==> config.mk <==
export PLATFORM = asap7
export DESIGN_NAME = timer_apb_sequencer
export DESIGN_NICKNAME = d
export VERILOG_FILES = /design/src/rtl/timer_apb_sequencer.sv
export SDC_FILE = /design/constraint.sdc
export NUM_CORES = 1
export LEC_CHECK = 0
export BUFFER_PORTS_ARGS = -buffer_cell BUFx2_ASAP7_75t_R
export CAP_MARGIN = 5
export CORE_ASPECT_RATIO = 2
export CORE_MARGIN = 1
export CORE_UTILIZATION = 35
export CORNER = BC
export DETAILED_ROUTE_END_ITERATION = 7
export PLACE_DENSITY = 0.59
export SYNTH_ARGS = -nofsm -noshare
export SYNTH_HDL_FRONTEND = slang
export SYNTH_SLANG_ARGS = --single-unit
==> constraint.sdc <==
# times in ps, capacitances in fF
create_clock -name PCLK -period 980 [get_ports PCLK]
set_input_delay 147 -clock PCLK [delete_from_list [all_inputs] [get_ports PCLK]]
set_output_delay 147 -clock PCLK [all_outputs]
set_load 1 [all_outputs]
==> src/rtl/timer_apb_sequencer.sv <==
// APB master that programs a timer (clear, prescaler, reload, enable), polls TCNT
// until it reaches a threshold, then stops the timer. Includes timeout, poll-limit and abort handling.
module timer_apb_sequencer #(
    parameter int unsigned XFER_TIMEOUT = 16,
    parameter int unsigned POLL_GAP     = 4,
    parameter int unsigned MAX_POLLS    = 1024
) (
    input  logic        PCLK,
    input  logic        PRESET,
    input  logic        start_i,
    input  logic        abort_i,
    input  logic [31:0] cfg_psc_i,
    input  logic [31:0] cfg_arr_i,
    input  logic [31:0] cfg_target_i,
    output logic        busy_o,
    output logic        done_o,
    output logic        err_o,
    output logic [31:0] last_cnt_o,
    output logic [3:0]  PADDR_o,
    output logic [31:0] PWDATA_o,
    output logic        PWRITE_o,
    output logic        PSEL_o,
    output logic        PENABLE_o,
    input  logic [31:0] PRDATA_i,
    input  logic        PREADY_i
);

    localparam int unsigned DATA_W = 32;
    localparam int unsigned ADDR_W = 4;
    localparam int unsigned CNT_W  = 32;

    localparam logic [ADDR_W-1:0] ADDR_TCR  = ADDR_W'(4'h0);
    localparam logic [ADDR_W-1:0] ADDR_TCNT = ADDR_W'(4'h4);
    localparam logic [ADDR_W-1:0] ADDR_PSC  = ADDR_W'(4'h8);
    localparam logic [ADDR_W-1:0] ADDR_ARR  = ADDR_W'(4'hC);

    localparam logic [CNT_W-1:0] TIMEOUT_LAST = CNT_W'((XFER_TIMEOUT > 0) ? XFER_TIMEOUT - 1 : 0);
    localparam logic [CNT_W-1:0] GAP_LOAD     = CNT_W'((POLL_GAP > 1) ? POLL_GAP - 1 : 0);
    localparam logic [CNT_W-1:0] POLL_LIMIT   = CNT_W'(MAX_POLLS);

    typedef enum logic [2:0] {
        ST_IDLE,
        ST_SETUP,
        ST_ACCESS,
        ST_GAP,
        ST_DONE,
        ST_ERR
    } state_t;

    typedef enum logic [2:0] {
        STEP_TCR_CLR,
        STEP_PSC,
        STEP_ARR,
        STEP_TCR_EN,
        STEP_POLL,
        STEP_TCR_OFF
    } step_t;

    state_t              state_q, state_d;
    step_t               step_q, step_d;
    logic [CNT_W-1:0]    acc_cnt_q, acc_cnt_d;
    logic [CNT_W-1:0]    poll_cnt_q, poll_cnt_d;
    logic [CNT_W-1:0]    gap_cnt_q, gap_cnt_d;
    logic                abort_pend_q, abort_pend_d;
    logic [DATA_W-1:0]   psc_q, psc_d;
    logic [DATA_W-1:0]   arr_q, arr_d;
    logic [DATA_W-1:0]   target_q, target_d;
    logic [DATA_W-1:0]   last_cnt_q, last_cnt_d;
    logic                err_q, err_d;
    logic                busy_q, busy_d;
    logic                done_q, done_d;
    logic                psel_q, psel_d;
    logic                penable_q, penable_d;
    logic                pwrite_q, pwrite_d;
    logic [ADDR_W-1:0]   paddr_q, paddr_d;
    logic [DATA_W-1:0]   pwdata_q, pwdata_d;

    logic                abort_eff;
    logic [CNT_W-1:0]    poll_inc;

    // State and registered outputs
    always_ff @(posedge PCLK or posedge PRESET) begin
        if (PRESET) begin
            state_q      <= ST_IDLE;
            step_q       <= STEP_TCR_CLR;
            acc_cnt_q    <= '0;
            poll_cnt_q   <= '0;
            gap_cnt_q    <= '0;
            abort_pend_q <= 1'b0;
            psc_q        <= '0;
            arr_q        <= '0;
            target_q     <= '0;
            last_cnt_q   <= '0;
            err_q        <= 1'b0;
            busy_q       <= 1'b0;
            done_q       <= 1'b0;
            psel_q       <= 1'b0;
            penable_q    <= 1'b0;
            pwrite_q     <= 1'b0;
            paddr_q      <= '0;
            pwdata_q     <= '0;
        end else begin
            state_q      <= state_d;
            step_q       <= step_d;
            acc_cnt_q    <= acc_cnt_d;
            poll_cnt_q   <= poll_cnt_d;
            gap_cnt_q    <= gap_cnt_d;
            abort_pend_q <= abort_pend_d;
            psc_q        <= psc_d;
            arr_q        <= arr_d;
            target_q     <= target_d;
            last_cnt_q   <= last_cnt_d;
            err_q        <= err_d;
            busy_q       <= busy_d;
            done_q       <= done_d;
            psel_q       <= psel_d;
            penable_q    <= penable_d;
            pwrite_q     <= pwrite_d;
            paddr_q      <= paddr_d;
            pwdata_q     <= pwdata_d;
        end
    end

    // Next-state and next-output logic
    always_comb begin
        state_d      = state_q;
        step_d       = step_q;
        acc_cnt_d    = acc_cnt_q;
        poll_cnt_d   = poll_cnt_q;
        gap_cnt_d    = gap_cnt_q;
        abort_pend_d = abort_pend_q;
        psc_d        = psc_q;
        arr_d        = arr_q;
        target_d     = target_q;
        last_cnt_d   = last_cnt_q;
        err_d        = err_q;
        paddr_d      = paddr_q;
        pwdata_d     = pwdata_q;
        pwrite_d     = pwrite_q;
        abort_eff    = abort_pend_q | abort_i;
        poll_inc     = poll_cnt_q + CNT_W'(1);

        case (state_q)
            ST_IDLE: begin
                abort_pend_d = 1'b0;
                if (start_i) begin
                    psc_d      = cfg_psc_i;
                    arr_d      = cfg_arr_i;
                    target_d   = cfg_target_i;
                    err_d      = 1'b0;
                    poll_cnt_d = '0;
                    step_d     = STEP_TCR_CLR;
                    state_d    = ST_SETUP;
                end
            end
            ST_SETUP: begin
                acc_cnt_d = '0;
                state_d   = ST_ACCESS;
            end
            ST_ACCESS: begin
                if (PREADY_i) begin
                    state_d   = ST_GAP;
                    gap_cnt_d = '0;
                    case (step_q)
                        STEP_TCR_CLR: step_d = abort_eff ? STEP_TCR_OFF : STEP_PSC;
                        STEP_PSC:     step_d = abort_eff ? STEP_TCR_OFF : STEP_ARR;
                        STEP_ARR:     step_d = abort_eff ? STEP_TCR_OFF : STEP_TCR_EN;
                        STEP_TCR_EN:  step_d = abort_eff ? STEP_TCR_OFF : STEP_POLL;
                        STEP_POLL: begin
                            last_cnt_d = PRDATA_i;
                            poll_cnt_d = poll_inc;
                            if (abort_eff || (PRDATA_i >= target_q)) begin
                                step_d = STEP_TCR_OFF;
                            end else if (poll_inc >= POLL_LIMIT) begin
                                state_d = ST_ERR;
                            end else begin
                                gap_cnt_d = GAP_LOAD;
                            end
                        end
                        STEP_TCR_OFF: state_d = ST_DONE;
                        default:      state_d = ST_ERR;
                    endcase
                end else if (acc_cnt_q >= TIMEOUT_LAST) begin
                    state_d = ST_ERR;
                end else begin
                    acc_cnt_d = acc_cnt_q + CNT_W'(1);
                end
            end
            ST_GAP: begin
                // An abort seen between transfers redirects straight to the timer stop
                if (abort_eff && (step_q != STEP_TCR_OFF)) begin
                    step_d  = STEP_TCR_OFF;
                    state_d = ST_SETUP;
                end else if (gap_cnt_q == '0) begin
                    state_d = ST_SETUP;
                end else begin
                    gap_cnt_d = gap_cnt_q - CNT_W'(1);
                end
            end
            ST_DONE: state_d = ST_IDLE;
            ST_ERR:  state_d = ST_IDLE;
            default: state_d = ST_IDLE;
        endcase

        if ((state_q != ST_IDLE) && (step_q != STEP_TCR_OFF) && abort_i) begin
            abort_pend_d = 1'b1;
        end

        busy_d    = (state_d != ST_IDLE);
        done_d    = (state_d == ST_DONE);
        psel_d    = (state_d == ST_SETUP) || (state_d == ST_ACCESS);
        penable_d = (state_d == ST_ACCESS);
        if (state_d == ST_ERR) begin
            err_d = 1'b1;
        end

        // Address and data are loaded entering SETUP and held through ACCESS
        if (state_d == ST_SETUP) begin
            case (step_d)
                STEP_TCR_CLR: begin paddr_d = ADDR_TCR;  pwrite_d = 1'b1; pwdata_d = DATA_W'(32'h2); end
                STEP_PSC:     begin paddr_d = ADDR_PSC;  pwrite_d = 1'b1; pwdata_d = psc_q;          end
                STEP_ARR:     begin paddr_d = ADDR_ARR;  pwrite_d = 1'b1; pwdata_d = arr_q;          end
                STEP_TCR_EN:  begin paddr_d = ADDR_TCR;  pwrite_d = 1'b1; pwdata_d = DATA_W'(32'h1); end
                STEP_POLL:    begin paddr_d = ADDR_TCNT; pwrite_d = 1'b0; pwdata_d = '0;             end
                STEP_TCR_OFF: begin paddr_d = ADDR_TCR;  pwrite_d = 1'b1; pwdata_d = '0;             end
                default:      begin paddr_d = ADDR_TCR;  pwrite_d = 1'b0; pwdata_d = '0;             end
            endcase
        end
    end

    assign busy_o     = busy_q;
    assign done_o     = done_q;
    assign err_o      = err_q;
    assign last_cnt_o = last_cnt_q;
    assign PADDR_o    = paddr_q;
    assign PWDATA_o   = pwdata_q;
    assign PWRITE_o   = pwrite_q;
    assign PSEL_o     = psel_q;
    assign PENABLE_o  = penable_q;

endmodule

[Word level (Yosys, flattened, before mapping)]
Index checks and enable logic that the tools add are counted.
Word-level totals
  output and inout bits: 74
  flip-flop bits (word level): 273
  input port bits: 133
  logic and storage cells: 116
Operators by class
  bitwise gates (word level): 1
  order comparisons: 3
  reduce and logical (&&, ||, !) cells: 25
  add/subtract/negate cells: 3
  mux-type cells: 41
  eq/ne operators: 25
Operator list (count)
  32-bit 2-to-1 mux: 8
  32-bit one-hot mux with 2 select lines: 3
  32-bit one-hot mux with 4 select lines: 1
  32-bit by 1-bit adder with 32-bit output, second input constant: 2
  3-bit 2-to-1 mux: 14
  32-bit by 11-bit greater-or-equal comparator with 1-bit output, second input constant: 1
  32-bit greater-or-equal comparator: 1
  32-bit by 4-bit greater-or-equal comparator with 1-bit output, second input constant: 1
  32-bit logical NOT: 1
  32-bit by 1-bit subtractor with 32-bit output, second input constant: 1
  3-bit by 2-bit equality test with 1-bit output, second input constant: 7
  3-bit equality test, second input constant: 6
  3-bit one-hot mux with 3 select lines: 2
  3-bit one-hot mux with 5 select lines: 1
  3-bit by 1-bit equality test with 1-bit output, second input constant: 4
  2-bit inequality test, second input constant: 6
  3-bit one-hot mux with 4 select lines: 1
  4-bit one-hot mux with 3 select lines: 1
  2-bit nonzero test: 6
  3-bit logical NOT: 3
  4-bit AND reduction: 2
  1-bit 2-to-1 mux: 7
  2-bit 2-to-1 mux: 3
  3-bit AND reduction: 2
  other kinds (9): 14

[Depth between registers and ports, before layout]
Gate-level depths: netlist of run 1.
  depth after elaboration: 10
  depth in mapped cells: 13
  depth with buffers taken out: 9

[Worst setup path before layout of run 1]
No wires, ideal clock.
  path kind: input to register
  from: in PRDATA_i[30]
  to: reg pwdata_q[17] (netlist: PWDATA_o[17])
  cell stages on the path: 11
  buffers on the path: 2
  path slack: 596.5 ps
  arrival time: 368.8 ps
  setup time: 14.8 ps
  data required time: 965.2 ps
  cell sequence: XOR2x2 OA211x2 AND4x1 AND4x1 AOI22x1 NAND2x1 AO221x1 BUFx2 AND3x1 BUFx3 AO222x2
On the way
  cells in the longest elaborated chain, start to end: 8
  elaborated cells between the ends (all ways): 16
  those cells by class: order compare (1); eq/ne (4); mux (9); reduce/logical (2)
Ends and longest elaborated chain
  start, declared: RTL line 24  | input logic [31:0] PRDATA_i,
  32-bit greater-or-equal comparator (*): RTL line 172  | if (abort_eff || (PRDATA_i >= target_q)) begin
  1-bit logical OR (*): RTL line 172
  3-bit 2-to-1 mux (*): RTL line 172
  3-bit one-hot mux with 5 select lines (*): RTL line 164  | case (step_q)
  3-bit 2-to-1 mux (*): RTL line 161  | if (PREADY_i) begin
  3-bit one-hot mux with 3 select lines (*): RTL line 143  | case (state_q)
  named net step_d[0]: RTL line 60  | step_t step_q, step_d;
  3-bit by 2-bit equality test with 1-bit output (tied with other cells): RTL line 219  | case (step_d)
  32-bit one-hot mux with 4 select lines (*): RTL line 219
  end signal, assigned: RTL line 120  | pwdata_q <= pwdata_d;
  end, declared: RTL line 76  | logic [DATA_W-1:0] pwdata_q, pwdata_d;
Mark *: on every way through the listed nets, which the timed path passes. The rest lies on a longest branch.
A chain may end at the register's enable or synchronous reset.

[Worst setup path after layout of run 1]
  from: reg state_q[2]
  to: reg pwdata_q[17] (netlist: PWDATA_o[17])
On the way
  cells in the longest elaborated chain, start to end: 4
  elaborated cells between the ends (all ways): 17
  those cells by class: eq/ne (7); mux (8); reduce/logical (2)
Ends and longest elaborated chain
  start, declared: RTL line 59  | state_t state_q, state_d;
  start signal, assigned: RTL line 103  | state_q <= state_d;
  3-bit by 2-bit equality test with 1-bit output (tied with other cells): RTL line 143
  3-bit one-hot mux with 3 select lines (tied with other cells): RTL line 143
  3-bit by 2-bit equality test with 1-bit output (tied with other cells): RTL line 219
  32-bit one-hot mux with 4 select lines or 3-bit by 1-bit equality test with 1-bit output (tied branches): RTL line 219, 218
Several ways; a longest one is shown, not always the timed one.

==> summary.txt, run 1 <==
Routing
  – WL M2: 1480 um
  – Final WL: 4180 um
  – Post-route DRC: 0
  – Drt via density: 6.75
  – Vias: 13,400
  – DRT iter0 DRCs: 286
  – Pre-antenna DRT Iters: 4
  – Wire per inst: 2.11 um
  – M4 WL: 339 um
  – Routed Antenna Nets: 0
  – M3 routed WL: 2230 um

Synth
  – Cell count after synthesis: 1,295
  – Count leader, synth: DFFASRHQNx1
  – Top_reg_cell synth: DFFASRHQNx1
  – Synth top cells by count: DFFASRHQNx1, INVx1, OA21x2
  – Area leader, netlist: DFFASRHQNx1
  – Netlist cell types: 46
  – Mean Syn Cell Area: 0.154 sq um
  – Ys async rst share: 1.00
  – Seq/Total Area, Yosys: 0.515
  – Top post-synthesis cells by area: DFFASRHQNx1, OA21x2, INVx1
  – Top cell type's share of synthesized area: 0.515
  – Yosys warnings: 1
  – Post-synth design cell area: 199 sq um
  – Post-synthesis register bit count: 271

STA
  – Slew @ Worst Pin: 224 ps
  – Fin Clk Skew: 6.69 ps
  – RSZ-0062 raised after global routing: no
  – Crit share post-route: 0.508
  – Pins Over Slew Limit: 0
  – Worst hold slack: 38.5 ps
  – Final-report setup violation count: 0
  – Min Tclk post-route: 498 ps
  – Fmax: 2.01 GHz
  – Slew headroom: 0.299
  – Setup tns final: 0 ps
  – Final Hold Viols: 0

Global route
  – M4 usage: 0.0190
  – Vias in the first global route: 12,800
  – GRT M3 Usage: 0.168
  – M2 usage: 0.154
  – Final global-route overflow total: 0
  – Gr usage total: 0.0745
  – GRT busiest layer: M3
  – Largest net degree at the start of global routing: 79
  – First-pass GRT wire length: 6600 um

Die
  – IO Pins: 207
  – Initial Util: 0.353
  – Die Width: 18.9 um
  – Std-Cell Rows: 124
  – Die span in y: 35.8 um
  – Die area: 675 sq um
  – Core area: 564 sq um

Worst setup path
  – Worst-path fanout max: 40
  – Worst Setup End Kind: register
  – Kind of critical path: reg -> reg
  – Worst path required time: 1037 ps
  – CP Launch Type: register
  – Arrival time worst endpoint: 555 ps

Finish
  – Fin util: 0.416
  – Finished Cell Area: 235 sq um
  – Layout cell share with drive strength beyond 1: 0.353
  – Net count, final: 1,858
  – ANT cells: 0
  – Final Non-Filler Cells: 1,981
  – Fill cells: 2,756
  – Layout Area Growth over Synthesis: 17.8%

Placed design
  – DPL Wire Length: 3020 um
  – GP Congestion: 0.547
  – Area post-placement: 229 sq um
  – Placed cell count: 1,956
  – Number of buffers added on ports: 204

Hold path
  – Worst Hold Class: reg -> reg

Run status
  – Outcome: finished, final reports clean

Flow run
  – Max-Cap Viols: 0

Pwr
  – PwrDens: 7670 nW/um^2
  – Max VDD drop: 0.00203 V
  – LEAKAGE: 0.111 uW

Clocking
  – Root buffer cell: BUFx8
  – Clock sink count: 271
  – Cts hold-fix bufs: 0
  – Clock Latency Late Sink: 66 ps
  – Clock Path Buffers: 3
  – Cts repair resizes: 0
  – Post-CTS setup buffers: 0
  – CTS Buf Count: 15
  – CTS tree: done
  – H-tree depth: 1
  – Reg clk slew, reported paths: 16 ps
## cell families (layout without fill, tap and decap cells)
| kind of cell | Yosys count | after routing | synth area share |
|---|---|---|---|
| AOI/OAI and AO/OA | 376 | 376 | 0.213 |
| xor gates and xnor gates | 48 | 48 | 0.0387 |
| adders and majority gates | 1 | 1 | 0.000658 |
| buffers and inverters | 241 | 408 | 0.0654 |
| DFF | 271 | 271 | 0.515 |
| other | 2 | 273 | 0.000439 |
| and+or+nand+nor | 356 | 356 | 0.167 |
## cells in the final DEF (no fill, tap or decap), types with 3 or more instances in the layout
cell,netlist,layout
DFFASRHQNx1,271,271
TIEHIx1,1,271
BUFx2,59,205
INVx1,171,170
OA21x2,154,154
AO21x1,78,78
OR2x2,74,74
NAND2x1,61,61
AND2x2,42,42
OR3x1,42,41
AND3x1,41,41
AOI21x1,35,35
AO222x2,31,31
XNOR2x2,30,30
OR4x1,25,25
AND4x1,22,22
NOR2x1,19,19
OAI21x1,19,19
XOR2x2,17,17
OA211x2,13,13
BUFx16f,0,12
AO22x1,11,11
AND5x1,10,10
AO32x1,10,10
BUFx3,5,8
AO221x1,7,7
AOI22x1,7,7
OR5x1,7,7
BUFx8,0,7
NOR3x1,5,5
OAI22x1,4,4
NAND3x1,3,3
## routing by layer
metal	up-vias	share of wire
M1	5024	-
M5	0	0.031
M4	88	0.081
M3	637	0.53
M7	-	0
M6	0	0
M2	7624	0.35
## worst paths after layout
check / depth (start not counted) / end / slack, ps / start
min in group asynchronous: 2 / arr_q[26] / 110 / PRESET
min: 1 / PADDR_o[2] / 38 / PADDR_o[2]
max reg2reg: 8 / PWDATA_o[17] / 482 / state_q[2]
max in group asynchronous: 4 / target_q[15] / 655 / PRESET
max: 8 / PWDATA_o[17] / 482 / state_q[2]
min reg2reg: 1 / PADDR_o[2] / 38 / PADDR_o[2]
## power breakdown
part / leakage (uW) / internal (uW) / switching [uW] / total [uW]
Clock: 0.00580 / 162 / 148 / 309
Sequential: 0.0304 / 570 / 86.5 / 656
Combinational: 0.0748 / 450 / 385 / 835
Total: 0.111 / 1180 / 619 / 1800
## state kept, by name (all words and copies together) (netlist names), 2 cells and up
register	cells
PWDATA_o	32
acc_cnt_q	32
arr_q	32
gap_cnt_q	32
last_cnt_o	32
poll_cnt_q	32
psc_q	32
target_q	32
state_q	3
step_q	3
PADDR_o	2
## area by class of cell
type | instances | area [sq um] | share of cell area
clock buffer | 22 | 5.61 | 0.0239
tie | 273 | 11.9 | 0.0508
multi-input combinational | 781 | 83.6 | 0.356
timing repair buffer | 212 | 15.6 | 0.0663
clock inverter | 3 | 0.758 | 0.00323
inverter | 171 | 7.51 | 0.0320
tap | 248 | 7.23 | 0.0308
sequential | 271 | 103 | 0.437
## worst max-delay path: stages, from the launching register on
cell and delay [ps]:
DFFASRHQNx1 55, NAND2x1 28, NOR2x1 27, AND2x2 56
NAND2x1 112, INVx1 18, AO221x1 42, AND3x1 73
AO222x2 51
## stage by stage
step,setup slack (ps),power [uW]
floorplan,317,1400
global route,461,1870
detailed placement,439,1500
finish,482,1800
global placement,444,1500
CTS,488,1810
No activity file was read; power rests on OpenSTA's default activity.
==> run 2, diff against run 1 <==
==> constraint.sdc (replaced) <==
# times in ps, capacitances in fF
create_clock -name PCLK -period 500 [get_ports PCLK]
set_input_delay 75 -clock PCLK [delete_from_list [all_inputs] [get_ports PCLK]]
set_output_delay 75 -clock PCLK [all_outputs]
set_load 1 [all_outputs]
==> run 2 against run 1 <==
Clock-buffer cell count is 5 lower; final area decreased by 0.24%; critical path depth rose by 2; first-iteration DRC count rose by 29%; highest routed layer unchanged; fmax increased by 26%; wire length up 1.3%; clock power increased by 83%.
==> summary.txt, run 2 (synthesis gave the netlist of run 1 again) <==
Worst setup path
  – Worst Setup End Kind: register (unchanged)
  – Critical Path Max Stage Delay: 55 ps (was 112 ps)
  – Worst-path fanout max: 17 (was 40)
  – Arrival time worst endpoint: 441 ps (was 555 ps)
  – Delay-heaviest family, CP: simple AND/OR/NAND/NOR gates (unchanged)
  – CP Cell Sequence: AND5x1, AND3x1, AND5x1, AO21x1, AND3x1, AND2x2, NAND2x1, NOR2x1, BUFx3, AO222x2 (was NAND2x1, NOR2x1, AND2x2, NAND2x1, INVx1, AO221x1, AND3x1, AO222x2)
  – Worst path slowest cell: DFFASRHQNx1 (was NAND2x1)
  – Critical Path Start: gap_cnt_q[0] (was state_q[2])
  – CP Launch Type: register (unchanged)
  – Kind of critical path: reg -> reg (unchanged)
  – Worst r2r src: gap_cnt_q[0] (was state_q[2])
  – Buf/Inv on CP: 1 (unchanged)
  – Worst path required time: 548 ps (was 1037 ps)

Die
  – Initial Util: 0.353 (unchanged)
  – Die Width: 18.9 um (unchanged)
  – Std-Cell Rows: 124 (unchanged)
  – IO Pins: 207 (unchanged)
  – Die area: 675 sq um (unchanged)
  – Core area: 564 sq um (unchanged)
  – Die span in y: 35.8 um (unchanged)

Global route
  – Largest net degree at the start of global routing: 65 (was 79)
  – Final global-route overflow total: 0 (unchanged)
  – First-pass GRT wire length: 6690 um (was 6600 um)
  – Gr usage total: 0.0750 (was 0.0745)
  – Vias in the first global route: 12,800 (about the same)

STA
  – Pins Over Slew Limit: 0 (unchanged)
  – Fmax: 2.54 GHz (was 2.01 GHz)
  – Setup tns final: 0 ps (unchanged)
  – RSZ-0062 raised after global routing: no (unchanged)
  – Crit share post-route: 0.788 (was 0.508)
  – Final Hold Viols: 0 (unchanged)
  – Min Tclk post-route: 394 ps (was 498 ps)
  – Final-report setup violation count: 0 (unchanged)
  – Worst hold slack: 20.5 ps (was 38.5 ps)
  – Slew headroom: 0.313 (was 0.299)
  – Slew @ Worst Pin: 220 ps (was 224 ps)
  – Fin Clk Skew: 10.6 ps (was 6.69 ps)

Clocking
  – Cts hold-fix bufs: 0 (unchanged)
  – H-tree depth: 1 (unchanged)
  – Clock Latency Late Sink: 67 ps (was 66 ps)
  – Clock sink count: 271 (unchanged)
  – Cts repair resizes: 0 (unchanged)
  – CTS tree: done (unchanged)
  – Clock Path Buffers: 3 (unchanged)
  – Post-CTS setup buffers: 0 (unchanged)
  – Root buffer cell: BUFx8 (unchanged)
  – Reg clk slew, reported paths: 21 ps (was 16 ps)
  – CTS Buf Count: 15 (unchanged)

Routing
  – Wire per inst: 2.14 um (was 2.11 um)
  – Drt via density: 6.83 (was 6.75)
  – M3 routed WL: 2270 um (was 2230 um)
  – Vias: 13,500 (was 13,400)
  – M4 WL: 345 um (was 339 um)
  – Final WL: 4240 um (was 4180 um)
  – WL M2: 1510 um (was 1480 um)
  – Routed Antenna Nets: 0 (unchanged)
  – Pre-antenna DRT Iters: 4 (unchanged)
  – Post-route DRC: 0 (unchanged)
  – DRT iter0 DRCs: 370 (was 286)

Finish
  – Fill cells: 2,749 (was 2,756)
  – Net count, final: 1,863 (was 1,858)
  – Most frequent cells in the layout: DFFASRHQNx1, TIEHIx1, BUFx2, INVx1, OA21x2 (unchanged)
  – Layout Area Growth over Synthesis: 17.5% (was 17.8%)
  – ANT cells: 0 (unchanged)
  – Layout cell share with drive strength beyond 1: 0.354 (was 0.353)

Pwr
  – LEAKAGE: 0.111 uW (about the same)
  – Max VDD drop: 0.00432 V (was 0.00203 V)
  – PwrDens: 14,900 nW/um^2 (was 7670 nW/um^2)

Flow run
  – Max-Cap Viols: 0 (unchanged)

Placed design
  – GP Congestion: 0.556 (was 0.547)
  – Number of buffers added on ports: 204 (unchanged)
  – DPL Wire Length: 3080 um (was 3020 um)

Hold path
  – Worst Hold Class: in -> reg (was reg -> reg)
  – Min-delay src: cfg_target_i[6] (was PADDR_o[2])

Run status
  – Outcome: finished, final reports clean (unchanged)
run 2: per-layer routing:
metal  part of all wire  GRT usage  vias up
M1                    -          -     5031
M2                 0.36      0.158     7760
M3                 0.54      0.171      664
M4                0.081     0.0182       82
M5                0.025     0.0150        0
M6                    0          0        0
M7                    0          0        -
run 2: final timing paths:
| check | endpoint | slack [ps] | cells after the start |
|---|---|---|---|
| worst min register to register | PADDR_o[2] | 40 | 1 |
| min in group asynchronous | psc_q[24] | 21 | 2 |
| worst min-delay path | target_q[6] | 21 | 2 |
| worst max-delay path | PWDATA_o[19] | 106 | 10 |
| max in group asynchronous | last_cnt_o[2] | 347 | 3 |
| worst max register to register | PWDATA_o[19] | 106 | 10 |
run 2: cell type report:
class / instances / area [sq um] / area share
Clock inverter: 5 / 0.554 / 0.00236
Tie cell: 273 / 11.9 / 0.0510
Inverter: 171 / 7.54 / 0.0322
Tap cell: 248 / 7.23 / 0.0309
Multi-Input combinational cell: 781 / 83.6 / 0.357
Sequential cell: 271 / 103 / 0.438
Timing Repair Buffer: 217 / 16.0 / 0.0683
Clock buffer: 17 / 4.78 / 0.0204
run 2: stage by stage:
stage / setup slack, ps / utilization / cells / area (sq um) / power (uW)
after global placement: 103 / 0.406 / 1961 / 229 / 2940
after global routing: 99.1 / 0.415 / 1983 / 234 / 3630
after CTS: 115 / 0.415 / 1983 / 234 / 3520
after detailed placement: 103 / 0.406 / 1961 / 229 / 2950
final: 106 / 0.415 / 1983 / 234 / 3500
after floorplan: 171 / - / 1566 / 211 / 2730
run 2: power by group:
part | total [uW] | switching [uW] | leakage (uW) | internal (uW)
combinational | 1640 | 763 | 0.0754 | 881
clock | 566 | 288 | 0.00521 | 278
sequential | 1290 | 171 | 0.0304 | 1120
